`config.mk`:
```
export PLATFORM = asap7
export DESIGN_NAME = dmem_bus_ctrl_flat
export DESIGN_NICKNAME = d
export VERILOG_FILES = /design/src/rtl/dmem_bus_ctrl_pkg.sv /design/src/rtl/dmem_bus_ctrl_if.sv /design/src/rtl/dmem_lane_align.sv /design/src/rtl/dmem_bus_ctrl.sv /design/src/flat_wrapper.sv
export SDC_FILE = /design/constraint.sdc
export NUM_CORES = 1
export LEC_CHECK = 0
export ABC_AREA = 1
export BUFFER_PORTS_ARGS = -buffer_cell BUFx3_ASAP7_75t_R
export CORE_AREA = 1.2 1.2 15.7 15.9
export CORNER = BC
export DETAILED_ROUTE_END_ITERATION = 10
export DIE_AREA = 0 0 16.9 17.1
export PLACE_DENSITY = 0.84
export SETUP_SLACK_MARGIN = 50.0
export SLEW_MARGIN = 20
export SYNTH_ARGS = -nofsm -noshare
export SYNTH_HDL_FRONTEND = slang
export SYNTH_HIERARCHICAL = 1
export SYNTH_MINIMUM_KEEP_SIZE = 0
export SYNTH_SLANG_ARGS = --single-unit
export TNS_END_PERCENT = 50
```
`constraint.sdc`:
```
# times in ps, capacitances in fF
create_clock -name clk -period 210 [get_ports clk]
set_input_delay 10.5 -clock clk [delete_from_list [all_inputs] [get_ports clk]]
set_output_delay 10.5 -clock clk [all_outputs]
set_load 0.5 [all_outputs]
```
`src/rtl/dmem_bus_ctrl_pkg.sv`:
```
// Shared types and constants for the data-memory bus controller.
package dmem_bus_ctrl_pkg;

    localparam int unsigned DATA_W          = 32;
    localparam int unsigned ADDR_W          = 32;
    localparam int unsigned MASK_W          = DATA_W / 8;
    localparam int unsigned CNT_W           = 10;
    localparam int unsigned TIMEOUT_DEFAULT = 255;

    typedef enum logic [1:0] {
        ST_IDLE = 2'd0,
        ST_REQ  = 2'd1,
        ST_RESP = 2'd2
    } state_e;

    // Latched bus command, held stable for the whole REQ phase
    typedef struct packed {
        logic              we;
        logic [ADDR_W-1:0] addr;
        logic [DATA_W-1:0] wdata;
        logic [MASK_W-1:0] be;
    } bus_cmd_t;

endpackage

```
`src/rtl/dmem_bus_ctrl_if.sv`:
```
// Single-outstanding request/ack memory bus between the controller and a slave.
interface dmem_bus_ctrl_if;
    import dmem_bus_ctrl_pkg::*;

    logic              bus_req;
    logic              bus_we;
    logic [ADDR_W-1:0] bus_addr;
    logic [DATA_W-1:0] bus_wdata;
    logic [MASK_W-1:0] bus_be;
    logic              bus_ack;
    logic [DATA_W-1:0] bus_rdata;

    modport master (
        output bus_req, bus_we, bus_addr, bus_wdata, bus_be,
        input  bus_ack, bus_rdata
    );

    modport slave (
        input  bus_req, bus_we, bus_addr, bus_wdata, bus_be,
        output bus_ack, bus_rdata
    );

endinterface

```
`src/rtl/dmem_lane_align.sv`:
```
// Load alignment: zero unselected bytes, then shift down to the lowest selected lane.
module dmem_lane_align
    import dmem_bus_ctrl_pkg::*;
(
    input  logic [MASK_W-1:0] mask,
    input  logic [DATA_W-1:0] raw,
    output logic [DATA_W-1:0] aligned_c
);

    localparam int unsigned IDX_W = $clog2(MASK_W);

    logic [DATA_W-1:0] masked;
    logic [IDX_W-1:0]  low_idx;

    always_comb begin
        masked  = '0;
        low_idx = '0;
        for (int i = 0; i < int'(MASK_W); i++) begin
            masked[8*i +: 8] = mask[i] ? raw[8*i +: 8] : 8'h00;
        end
        // Descending scan leaves the lowest set lane in low_idx
        for (int i = int'(MASK_W) - 1; i >= 0; i--) begin
            if (mask[i]) begin
                low_idx = IDX_W'(i);
            end
        end
        aligned_c = masked >> {low_idx, 3'b000};
    end

endmodule

```
`src/rtl/dmem_bus_ctrl.sv`:
```
// MEM-stage to memory-bus bridge: one access at a time, stalls the pipeline, times out.
module dmem_bus_ctrl
    import dmem_bus_ctrl_pkg::*;
#(
    parameter int unsigned TIMEOUT = TIMEOUT_DEFAULT
) (
    input  logic              clk,
    input  logic              rst,
    input  logic              memCe,
    input  logic              memWr,
    input  logic              memRr,
    input  logic [ADDR_W-1:0] memAddr,
    input  logic [DATA_W-1:0] wtData,
    input  logic [MASK_W-1:0] w_mask,
    input  logic [MASK_W-1:0] r_mask,
    output logic [DATA_W-1:0] rdData,
    output logic              rdValid,
    output logic              stall,
    output logic              bus_err,
    dmem_bus_ctrl_if.master   bus
);

    state_e            state_q, state_d;
    logic [CNT_W-1:0]  cnt_q, cnt_d;
    bus_cmd_t          cmd_q, cmd_d;
    logic              bus_req_q, bus_req_d;
    logic              rd_valid_q, rd_valid_d;
    logic              bus_err_q, bus_err_d;
    logic [DATA_W-1:0] rd_data_q, rd_data_d;

    logic [MASK_W-1:0] sel_mask;
    logic              accept_c;
    logic              illegal_c;
    logic              timeout_hit;
    logic [DATA_W-1:0] aligned_c;

    assign sel_mask    = memWr ? w_mask : r_mask;
    assign accept_c    = memCe && (memWr ^ memRr) && (|sel_mask);
    assign illegal_c   = memCe && memWr && memRr;
    assign timeout_hit = (cnt_q == CNT_W'(TIMEOUT - 1));

    dmem_lane_align u_align (
        .mask      (cmd_q.be),
        .raw       (bus.bus_rdata),
        .aligned_c (aligned_c)
    );

    always_ff @(posedge clk) begin
        if (rst) begin
            state_q    <= ST_IDLE;
            cnt_q      <= '0;
            cmd_q      <= '0;
            bus_req_q  <= 1'b0;
            rd_valid_q <= 1'b0;
            bus_err_q  <= 1'b0;
            rd_data_q  <= '0;
        end else begin
            state_q    <= state_d;
            cnt_q      <= cnt_d;
            cmd_q      <= cmd_d;
            bus_req_q  <= bus_req_d;
            rd_valid_q <= rd_valid_d;
            bus_err_q  <= bus_err_d;
            rd_data_q  <= rd_data_d;
        end
    end

    always_comb begin
        state_d = state_q;
        case (state_q)
            ST_IDLE: if (accept_c) state_d = ST_REQ;
            ST_REQ:  if (bus.bus_ack || timeout_hit) state_d = ST_RESP;
            ST_RESP: state_d = ST_IDLE;
            default: state_d = ST_IDLE;
        endcase
    end

    // Datapath and registered-output next values; ack takes priority over timeout
    always_comb begin
        cmd_d      = cmd_q;
        cnt_d      = cnt_q;
        bus_req_d  = 1'b0;
        rd_valid_d = 1'b0;
        bus_err_d  = 1'b0;
        rd_data_d  = rd_data_q;
        stall      = 1'b0;
        case (state_q)
            ST_IDLE: begin
                if (accept_c) begin
                    stall       = 1'b1;
                    cmd_d.we    = memWr;
                    cmd_d.addr  = memAddr & ~ADDR_W'(3);
                    cmd_d.wdata = wtData;
                    cmd_d.be    = sel_mask;
                    cnt_d       = '0;
                    bus_req_d   = 1'b1;
                end else if (illegal_c) begin
                    bus_err_d = 1'b1;
                end
            end
            ST_REQ: begin
                stall = 1'b1;
                if (bus.bus_ack) begin
                    rd_valid_d = !cmd_q.we;
                    if (!cmd_q.we) rd_data_d = aligned_c;
                end else if (timeout_hit) begin
                    bus_err_d  = 1'b1;
                    rd_valid_d = !cmd_q.we;
                    if (!cmd_q.we) rd_data_d = '0;
                end else begin
                    bus_req_d = 1'b1;
                    cnt_d     = cnt_q + CNT_W'(1);
                end
            end
            default: ;
        endcase
    end

    assign rdData        = rd_data_q;
    assign rdValid       = rd_valid_q;
    assign bus_err       = bus_err_q;
    assign bus.bus_req   = bus_req_q;
    assign bus.bus_we    = cmd_q.we;
    assign bus.bus_addr  = cmd_q.addr;
    assign bus.bus_wdata = cmd_q.wdata;
    assign bus.bus_be    = cmd_q.be;

endmodule
```
`src/flat_wrapper.sv`:
```
// flat-port wrapper written by rule: the top's interface ports become plain ports
module dmem_bus_ctrl_flat import dmem_bus_ctrl_pkg::*;
#(
    parameter int unsigned TIMEOUT = TIMEOUT_DEFAULT
)
  (clk, rst, memCe, memWr, memRr, memAddr, wtData, w_mask, r_mask, rdData, rdValid, stall, bus_err, bus_bus_req, bus_bus_we, bus_bus_addr, bus_bus_wdata, bus_bus_be, bus_bus_ack, bus_bus_rdata);
  dmem_bus_ctrl_if bus_i ();
  input  logic clk;
  input  logic rst;
  input  logic memCe;
  input  logic memWr;
  input  logic memRr;
  input  logic [ADDR_W-1:0] memAddr;
  input  logic [DATA_W-1:0] wtData;
  input  logic [MASK_W-1:0] w_mask;
  input  logic [MASK_W-1:0] r_mask;
  output logic [DATA_W-1:0] rdData;
  output logic rdValid;
  output logic stall;
  output logic bus_err;
  output wire logic [$bits(bus_i.bus_req)-1:0] bus_bus_req;
  output wire logic [$bits(bus_i.bus_we)-1:0] bus_bus_we;
  output wire logic [$bits(bus_i.bus_addr)-1:0] bus_bus_addr;
  output wire logic [$bits(bus_i.bus_wdata)-1:0] bus_bus_wdata;
  output wire logic [$bits(bus_i.bus_be)-1:0] bus_bus_be;
  input wire logic [$bits(bus_i.bus_ack)-1:0] bus_bus_ack;
  input wire logic [$bits(bus_i.bus_rdata)-1:0] bus_bus_rdata;
  assign bus_bus_req = bus_i.bus_req;
  assign bus_bus_we = bus_i.bus_we;
  assign bus_bus_addr = bus_i.bus_addr;
  assign bus_bus_wdata = bus_i.bus_wdata;
  assign bus_bus_be = bus_i.bus_be;
  assign bus_i.bus_ack = bus_bus_ack;
  assign bus_i.bus_rdata = bus_bus_rdata;
  dmem_bus_ctrl #(.TIMEOUT(TIMEOUT)) u_core (.clk(clk), .rst(rst), .memCe(memCe), .memWr(memWr), .memRr(memRr), .memAddr(memAddr), .wtData(wtData), .w_mask(w_mask), .r_mask(r_mask), .rdData(rdData), .rdValid(rdValid), .stall(stall), .bus_err(bus_err), .bus(bus_i));
endmodule
```
==> impl_metrics.toml, run 1 <==
[logic_synthesis]
post-synth-top-area-cell = "DFFHQNx1"
yosys.cell_types.count = 29
yosysMostFrequentCell = "INVx1"
syn_area_um2 = 100
ys_async_sr_fraction_pct = 0
post_synth_main_area_contributors = "DFFHQNx1, AOI211x1, NOR2x1"
synth.yosys.warnings = 34
synth.ff_latch_count = 114
cell_count_after_synthesis = 821
ys_dominant_reg_cell = "DFFHQNx1"
synth_top_area_share_pct = 33.1
synth.cells.most_frequent = "INVx1, NOR2x1, DFFHQNx1, NAND2x1, AOI211x1"
syn_area_per_cell_um2 = 0.122
seq_area_frac_synth_pct = 33.1

[worst_setup_path]
worst-path-max-fanout = 6
max_stage_delay_ps = 38
worst-setup-path-type = "reg -> reg"
critical_path.most_common_cell = "NAND2x2"
critical-path-top-delay-family = "simple AND/OR/NAND/NOR gates"
type_of_destination_of_the_critical_path = "flip-flop"
critical-path-slowest-cell = "DFFHQNx1"
cp_cell_sequence = "INVx2, INVx3, OAI21x1, BUFx6f, NAND2x2, NAND2x1, NAND2x2, NAND2x2, INVx1, OR4x1, AOI21x1"
worst-path-buf-inv = 4
cp_startpoint_kind = "flip-flop"
cp_data_required_time_ps = 257
critPathArrivalTime_ps = 251

[die]
chipWidth_um = 16.9
top_level_ports = 215
initial_utilization_pct = 48.6
fp.dieArea_um2 = 289
fp.dieH_um = 17.1
placeable_core_region_um2 = 206
fp-row-count = 53

[sta]
timing_hold_violations_final = 1
setup_viol = 0
final.setup_skew_ps = 10.1
finalCritPeriodShare_pct = 97.6
clock.fmax_ghz = 4.88
period_needed_ps = 205
tightest_slew_ps = 85.3
timing.final.max_slew_violations = 0
worst_hold_slack_ps = -1.43
totalNegativeSetupSlack_ps = 0
timing.slew.headroom_pct = 73.3
rsz0062_at_grt = "true"

[detailed_routing]
route.antenna.remaining_nets = 0
total_number_of_vias = 10000
drc = 0
drt-vias-per-instance = 6.80
top_layer = "M5"
drt_iter0_drc = 136
wire_per_inst_um = 2.55
drt-m2-wl_um = 1100
first_pass_iters = 4
postRouteWirelength_um = 3750
routed-wl-m4_um = 494
route.m3.wl_um = 1880

[pwr]
power_switching_w = 0.000920
power_frac_clock_pct = 36.6
cell_internal_pwr_w = 0.00187
p_comb_share_pct = 29.7
vdd_drop_max_v = 0.00862
p_seq_share_pct = 33.7
powerDensity_mw_per_mm2 = 17900
leakagePower_nw = 102
switching_share_pct = 32.9

[grt]
total_congestion_overflow_after_global_routing = 0
grt_max_degree = 35
global_route.usage.total_pct = 13.7
wire_length_of_the_first_global_routing_pass_um = 5030
first_global_vias = 9300

[clocking]
clock_latency_ps = 66
cts_buffer_depth = 2
clkSinkCount = 114
cts_htree_levels = 4
cts_root_buf = "BUFx4"
cts_tree = "built"
clk_pin_slew_ps = 13
tritoncts.num_buffers = 17

[finish]
num-nets-final = 1462
fin_area_um2 = 156
filler_cell_count = 694
postLayoutCoreUtil_pct = 75.5
ratio_of_cells_with_drive_above_1_in_the_final_layout_pct = 52.3
layout.cells.non_filler = 1471
signed_area_change_from_the_synthesized_netlist_to_the_final_layout_pct = 55.2
antenna_cells = 0

[placed_design]
post_dp_cell_area_um2 = 122
placed_cells_incl_taps = 1117
dp_hpwl_um = 1710
globalplace.congestion = 0.570
io_buffers = 210

[min_path]
hp-class = "in -> reg"

[run_status]
failing_checks = "negative hold slack"
outcome = "finished with violations"

[flow_run]
drv.max_cap_violation_count = 0
## power groups by stage
stage	registers [W]	clock network, W	logic, W
detailed placement	0.000954	0	0.000573
CTS	0.000931	0.000992	0.000721
finish	0.000940	0.00102	0.000830
floorplan	0.000951	0	0.000414
global route	0.000940	0.00104	0.000851
global placement	0.000955	0	0.000568
## worst min-delay path, cell delays in order
cell and delay, ps:
BUFx3 10, NAND2x1 8, AO21x1 15, OAI21x1 5, INVx1 5, OR4x1 11
AOI21x1 7
## layout make-up
type                       count  area (um^2)  area share [%]
multi-input combinational    484         57.3            36.8
timing repair buffer         568         49.0            31.5
sequential                   114         33.3            21.4
inverter                     165         7.57            4.86
clock buffer                  20         3.99            2.56
tap                          106         3.09            1.98
clock inverter                12         1.39           0.889
tie                            2       0.0875          0.0562
## worst paths after layout
check / cells past startpoint / endpoint / slack, ps / from
worst max-delay path: 11 / u_core/rdData[15] / 5 / u_core/bus.bus_be[3]
worst min-delay path: 7 / u_core/rdData[7] / -1 / bus_bus_rdata[15]
worst max register to register: 11 / u_core/rdData[15] / 5 / u_core/bus.bus_be[3]
worst min register to register: 1 / u_core/bus.bus_addr[19] / 41 / u_core/bus.bus_addr[19]
## through the flow
step	power (W)	setup WS, ps	hold WS (ps)
3_5_place_dp	0.00153	-0.410	25.8
2_1_floorplan	0.00137	-24.5	12.8
3_3_place_gp	0.00152	0.617	25.5
6_report	0.00279	5.10	-1.43
4_1_cts	0.00264	16.5	-13.6
5_1_grt	0.00283	1.02	-0.593
## placed cells by master, fill, tap and decap left out, types with 14 or more instances in the layout
cell type,instances
BUFx10,16
BUFx6f,26
NOR2x1,85
OR4x1,32
AND2x2,14
BUFx2,266
NAND2x2,37
NOR2x2,38
INVx1,150
BUFx3,262
AOI211x1,63
NAND2x1,62
OAI21x1,59
AOI21x1,53
DFFHQNx1,113
## sequential cells by signal, indices dropped and copies added, names as in the netlist
signal and count:
u_core/bus.bus_we 1, u_core/rdData 32, u_core/bus.bus_req 1, u_core/bus.bus_be 4, u_core/rdValid 1, u_core/cnt_q 10, u_core/bus_err 1, u_core/state_q 2
u_core/bus.bus_wdata 32, u_core/bus.bus_addr 30
## repair_timing
action / CTS / global route
gates resized for setup: 45 / 37
endpoints found under the setup margin: 116 / 119
pin swaps: 26 / 9
endpoints found under the hold margin: 100 / 16
gates cloned: 2 / 9
hold buffers: 237 / 28
setup buffers: 30 / 16
## metal layers
metal / track usage [%] / up-vias
M7: 0 / -
M6: 0 / 0
M5: 4.87 / 0
M4: 6.21 / 211
M3: 29.7 / 960
M2: 25.8 / 5188
M1: - / 3650
## kinds of logic after synthesis
group,share of synthesized area [%]
other cells,0.0436
flops,33.1
simple gates,28.3
compound gates,25.2
buf+inv,12.8
xor+xnor,0.479
Note: power is estimated with default switching activity, not from simulation.
==> run 2: changes to the inputs <==
--- a/config.mk
+++ b/config.mk
@@ -7,16 +7,14 @@
 export LEC_CHECK = 0
 export ABC_AREA = 1
 export BUFFER_PORTS_ARGS = -buffer_cell BUFx3_ASAP7_75t_R
-export CORE_AREA = 1.2 1.2 15.7 15.9
+export CORE_AREA = 1.2 1.2 14.9 15.1
 export CORNER = BC
 export DETAILED_ROUTE_END_ITERATION = 10
-export DIE_AREA = 0 0 16.9 17.1
+export DIE_AREA = 0 0 16.1 16.3
 export PLACE_DENSITY = 0.84
 export SETUP_SLACK_MARGIN = 50.0
 export SLEW_MARGIN = 20
 export SYNTH_ARGS = -nofsm -noshare
 export SYNTH_HDL_FRONTEND = slang
-export SYNTH_HIERARCHICAL = 1
-export SYNTH_MINIMUM_KEEP_SIZE = 0
 export SYNTH_SLANG_ARGS = --single-unit
 export TNS_END_PERCENT = 50
==> impl_metrics.toml, run 2 <==
[grt]
wire_length_of_the_first_global_routing_pass_um = 4400
first_global_vias = 8608
global_route.usage.total_pct = 13.2
total_congestion_overflow_after_global_routing = 0
grt_max_degree = 57

[sta]
timing_hold_violations_final = 0
tightest_slew_ps = 81.8
setup_viol = 0
rsz0062_at_grt = "true"
finalCritPeriodShare_pct = 96.4
totalNegativeSetupSlack_ps = 0
final.setup_skew_ps = 6.22
timing.final.max_slew_violations = 0
clock.fmax_ghz = 4.94
timing.slew.headroom_pct = 74.4
worst_hold_slack_ps = 2.45
period_needed_ps = 202

[worst_setup_path]
max_stage_delay_ps = 40
regToRegStartpoint = "u_core.state_q[1]"
r2r-end = "u_core.bus.bus_wdata[22]"
critical-path-slowest-cell = "DFFHQNx1"
cp_data_required_time_ps = 259
worst-r2r-setup-slack_ps = 8
worstRegToRegCells = 9
cp_startpoint_kind = "flip-flop"
type_of_destination_of_the_critical_path = "flip-flop"
worst-setup-path-type = "reg -> reg"
worst-path-max-fanout = 14
critPathArrivalTime_ps = 251
cp_cell_sequence = "AND3x2, NAND2x1, AOI21x1, BUFx3, BUFx6f, BUFx3, BUFx6f, AO21x1, AOI21x1"

[logic_synthesis]
cell_count_after_synthesis = 764
syn_area_um2 = 87.9
seq_area_frac_synth_pct = 37.8
ys_dominant_reg_cell = "DFFHQNx1"
synth_top_area_share_pct = 37.8
synth.ff_latch_count = 114
ys_async_sr_fraction_pct = 0
synth.yosys.warnings = 1
yosys.cell_types.count = 28
post_synth_main_area_contributors = "DFFHQNx1, AOI21x1, AO21x1"
post-synth-top-area-cell = "DFFHQNx1"
yosysMostFrequentCell = "INVx1"
synth.cells.most_frequent = "INVx1, DFFHQNx1, AOI21x1, AO21x1, NAND2x1"
syn_area_per_cell_um2 = 0.115

[min_path]
worst_min_delay_path_startpoint = "rst"
whs_path_depth = 5
hold-path-endpoint = "u_core.rdData[2]"
hp-class = "in -> reg"

[finish]
signed_area_change_from_the_synthesized_netlist_to_the_final_layout_pct = 58.7
num-nets-final = 1383
filler_cell_count = 615
ratio_of_cells_with_drive_above_1_in_the_final_layout_pct = 49.2
commonest_non_fill_non_tap_cell_in_the_layout = "BUFx2"
antenna_cells = 0
final_cell_mix = "BUFx2, BUFx3, INVx1, AOI21x1, DFFHQNx1"

[clocking]
cts_htree_levels = 4
clkSinkCount = 114
clock_latency_ps = 64
cts_root_buf = "BUFx4"
clk_pin_slew_ps = 12
cts_buffer_depth = 2
cts_tree = "built"
tritoncts.num_buffers = 17

[pwr]
powerDensity_mw_per_mm2 = 21000
leakagePower_nw = 90.0
vdd_drop_max_v = 0.00826

[detailed_routing]
first_pass_iters = 4
postRouteWirelength_um = 3450
drt-vias-per-instance = 6.76
drt_iter0_drc = 250
drc = 0
route.m3.wl_um = 1770
route.antenna.remaining_nets = 0
total_number_of_vias = 9366
drt-m2-wl_um = 939
wire_per_inst_um = 2.49
routed-wl-m4_um = 436

[run_status]
outcome = "finished clean"

[flow_run]
drv.max_cap_violation_count = 0

[die]
chipWidth_um = 16.1
fp.dieH_um = 16.3
top_level_ports = 215
placeable_core_region_um2 = 184
fp-row-count = 50
initial_utilization_pct = 47.9
fp.dieArea_um2 = 262

[placed_design]
globalplace.congestion = 0.566
io_buffers = 210
dp_hpwl_um = 1540
## run 2: changes by cell type after synthesis, moves of 10 or more
cell	before	now
NAND2x2	24	4
OA21x2	1	11
OR4x1	32	0
NAND2x1	74	57
AOI211x1	63	0
AOI21x1	53	113
NOR2x1	120	23
OAI21x1	59	42
INVx1	163	178
AND2x2	14	30
AO21x1	11	100
## run 2: cell families after synthesis
logic type	share of synthesized area [%]
compound gates	32.0
buf+inv	14.0
simple gates	15.7
flops	37.8
xor+xnor	0.365
other cells	0.0497
## run 2: metrics by stage
step           util [%]  setup WS [ps]  cell area [um^2]  total power, W  cells
2_1_floorplan         -           13.9              88.7         0.00129    765
3_3_place_gp       58.8           17.3               108         0.00144   1053
3_5_place_dp       58.8           15.1               108         0.00144   1053
4_1_cts            72.9           18.2               134         0.00282   1327
5_1_grt            76.0           6.81               140         0.00298   1386
6_report           76.0           7.58               140         0.00294   1386
## run 2: worst max-delay path: cells and delay by family, from the launching register on
| kind | cells | cell delay [ps] |
|---|---|---|
| AO/OA/AOI/OAI | 3 | 45 |
| buffers and inverters | 4 | 66 |
| flip-flops | 1 | 40 |
| AND/OR/NAND/NOR | 2 | 32 |
## run 2: how the worst max path moves through the flow
| stage | start | end | slack [ps] | depth (start not counted) |
|---|---|---|---|---|
| global route | u_core.state_q[1] | u_core.bus.bus_wdata[22] | 7 | 9 |
| global placement | u_core.state_q[0] | u_core.bus.bus_wdata[15] | 17 | 6 |
| floorplan | u_core.cnt_q[2] | u_core.rdData[10] | 14 | 9 |
| finish | u_core.state_q[1] | u_core.bus.bus_wdata[22] | 8 | 9 |
| detailed placement | u_core.state_q[0] | u_core.bus.bus_wdata[14] | 15 | 6 |
| CTS | u_core.state_q[1] | stall | 18 | 6 |
## run 2: area by class of cell
cell class | count | area (um^2) | area share [%]
clock buffers | 27 | 6.44 | 4.62
inverters | 182 | 8.12 | 5.82
multi-input cells | 419 | 42.8 | 30.6
repair buffers | 537 | 45.5 | 32.6
well taps | 100 | 2.92 | 2.09
tie cells | 2 | 0.0875 | 0.0627
clock inverters | 5 | 0.437 | 0.313
flip-flops and latches | 114 | 33.3 | 23.8
## run 2: power breakdown
part	switching (W)	total, W	internal, W
Clock	0.000405	0.00130	0.000893
Sequential	0.0000501	0.000949	0.000898
Combinational	0.000327	0.000689	0.000363
## run 2: what timing repair did
action,in CTS,in global routing
hold buffers,222,47
resized for setup,30,14
gates cloned,4,6
endpoints found under the setup margin,117,117
hold endpoints to repair,109,47
pin swaps,11,28
setup buffers,16,6
## run 2: per-layer routing
metal  GRT usage, %  vias up  part of all wire [%]
M5             6.59        8                   8.5
M6                0        4                 0.087
M2             23.7     4704                    27
M1                -     3410                     -
M7            0.131        -                 0.087
M3             28.8      991                    51
M4             5.02      249                    13
==> run 3: changes to the inputs <==
--- a/config.mk
+++ b/config.mk
@@ -7,11 +7,12 @@
 export LEC_CHECK = 0
 export ABC_AREA = 1
 export BUFFER_PORTS_ARGS = -buffer_cell BUFx3_ASAP7_75t_R
-export CORE_AREA = 1.2 1.2 14.9 15.1
+export CORE_AREA = 1.2 1.2 16.2 16.4
 export CORNER = BC
 export DETAILED_ROUTE_END_ITERATION = 10
-export DIE_AREA = 0 0 16.1 16.3
-export PLACE_DENSITY = 0.84
+export DIE_AREA = 0 0 17.4 17.6
+export PLACE_DENSITY = 0.73
+export RECOVER_POWER = 100
 export SETUP_SLACK_MARGIN = 50.0
 export SLEW_MARGIN = 20
 export SYNTH_ARGS = -nofsm -noshare
==> impl_metrics.toml, run 3 (synthesis gave the netlist of run 2 again) <==
[run_status]
outcome = "finished clean"

[pwr]
p_comb_share_pct = 25.2
power.total_w = 0.00269
power_frac_clock_pct = 39.8
switching_share_pct = 29.8
vdd_drop_max_v = 0.00824
leakagePower_nw = 89.6
p_seq_share_pct = 35.0
power_switching_w = 0.000803
cell_internal_pwr_w = 0.00189
powerDensity_mw_per_mm2 = 18900

[detailed_routing]
drc = 0
wire_per_inst_um = 1.90
drt-vias-per-instance = 6.05
first_pass_iters = 4
drt_iter0_drc = 129
total_number_of_vias = 8665
postRouteWirelength_um = 2730
route.antenna.remaining_nets = 0

[worst_setup_path]
r2r-end = "u_core.rdData[25]"
critical_path.most_common_cell = "BUFx2"
max_stage_delay_ps = 41
worst-r2r-setup-slack_ps = 10
worstRegToRegCells = 9
worst-path-buf-inv = 4
critical-path-slowest-cell = "DFFHQNx1"
cp_cell_sequence = "BUFx2, INVx2, NOR2x2, BUFx2, BUFx6f, AND2x4, AND2x2, NAND2x2, AOI21x1"
worstSetupPathDepth = 9
cp-startpoint = "u_core.state_q[1]"
critPathArrivalTime_ps = 247
critical-path-top-delay-family = "simple AND/OR/NAND/NOR gates"
cp_startpoint_kind = "flip-flop"
worst-path-max-fanout = 8
worst-setup-path-type = "reg -> reg"
cp_data_required_time_ps = 258
type_of_destination_of_the_critical_path = "flip-flop"
regToRegStartpoint = "u_core.state_q[1]"

[finish]
layout.cells.non_filler = 1433
antenna_cells = 0
commonest_non_fill_non_tap_cell_in_the_layout = "BUFx2"
signed_area_change_from_the_synthesized_netlist_to_the_final_layout_pct = 61.6
ratio_of_cells_with_drive_above_1_in_the_final_layout_pct = 51.9
filler_cell_count = 1065
fin_area_um2 = 142
num-nets-final = 1420
final_cell_mix = "BUFx2, INVx1, BUFx3, DFFHQNx1, AOI21x1"

[min_path]
worst_min_delay_path_startpoint = "bus_bus_rdata[10]"
whs_path_depth = 6
hp-class = "in -> reg"
hold-path-endpoint = "u_core.rdData[10]"

[sta]
timing.final.max_slew_violations = 0
final.setup_skew_ps = 3.90
timing_hold_violations_final = 0
period_needed_ps = 200
clock.fmax_ghz = 5.01
timing.slew.headroom_pct = 71.4
totalNegativeSetupSlack_ps = 0
rsz0062_at_grt = "true"
tightest_slew_ps = 91.4
setup_viol = 0
finalCritPeriodShare_pct = 95.0
worst_hold_slack_ps = 2.00

[clocking]
clkSinkCount = 114
cts_buffer_depth = 2
cts_tree = "built"
tritoncts.num_buffers = 17
cts_root_buf = "BUFx4"
clk_pin_slew_ps = 12
cts_htree_levels = 4
clock_latency_ps = 61

[die]
initial_utilization_pct = 39.6
fp.dieH_um = 17.6
chipWidth_um = 17.4
fp-row-count = 55
top_level_ports = 215
fp.dieArea_um2 = 306
placeable_core_region_um2 = 222

[placed_design]
placed_cells_incl_taps = 1063
post_dp_cell_area_um2 = 108
io_buffers = 210
globalplace.congestion = 0.542
dp_hpwl_um = 1550

[grt]
global_route.usage.total_pct = 10.1
first_global_vias = 8238
wire_length_of_the_first_global_routing_pass_um = 3950
total_congestion_overflow_after_global_routing = 0
grt_max_degree = 60

[flow_run]
drv.max_cap_violation_count = 0
run 3: cell count changes in the layout (fill, tap and decap cells not counted), moves of 3 or more:
cell	change
NAND2x2	+19
BUFx3	-100
INVx5	+3
BUFx12	-3
BUFx6f	+7
BUFx24	-4
BUFx2	+127
NAND2x1	-19
run 3: power groups by stage:
stage | Combinational [W] | Clock, W | Sequential, W
floorplan | 0.000328 | 0 | 0.000959
finish | 0.000679 | 0.00107 | 0.000941
global placement | 0.000474 | 0 | 0.000965
detailed placement | 0.000476 | 0 | 0.000965
global route | 0.000705 | 0.00110 | 0.000944
CTS | 0.000647 | 0.00107 | 0.000941
run 3: layer usage:
layer / vias to the layer above / global-route usage [%] / part of all wire [%] / wire, um
M7: - / 0 / 0 / 0
M6: 0 / 0 / 0 / 0
M5: 0 / 4.52 / 6.4 / 174
M4: 168 / 4.33 / 12 / 317
M3: 645 / 20.4 / 49 / 1340
M2: 4367 / 20.2 / 33 / 895
M1: 3485 / - / - / -
run 3: repair_timing:
item	4_1_cts	5_1_grt
hold buffers	229	47
gates resized for setup	64	37
hold endpoints to repair	109	38
setup buffers	36	10
setup endpoints to repair	116	118
pin swaps	47	33
cloned	9	7
run 3: worst max path at each step:
stage	to	slack (ps)
after floorplan	u_core.rdData[10]	14
after global placement	u_core.rdData[30]	16
after detailed placement	u_core.rdData[29]	14
after CTS	stall	18
after global routing	u_core.bus.bus_addr[28]	6
final	u_core.rdData[25]	10
run 3: worst reg2reg max path: cells and delay by family (launching register included):
kind / cells / stage delay (ps)
buffers and inverters: 4 / 56
DFF: 1 / 41
AOI/OAI and AO/OA: 1 / 9
and+or+nand+nor: 4 / 81
run 3: stage by stage:
step	util, %	setup slack (ps)
after CTS	62.3	18.3
after detailed placement	48.7	14.3
after floorplan	-	13.9
after global placement	48.7	16.1
after global routing	64.0	6.08
final	64.0	10.5
run 3: final cells by class:
type	instances	area [um^2]	share of cell area, %
timing repair buffer	573	47.0	33.1
multi-input combinational	420	44.0	30.9
sequential	114	33.2	23.4
inverter	182	8.15	5.74
clock buffer	19	4.24	2.99
tap	110	3.21	2.26
clock inverter	13	2.20	1.55
tie	2	0.0875	0.0616
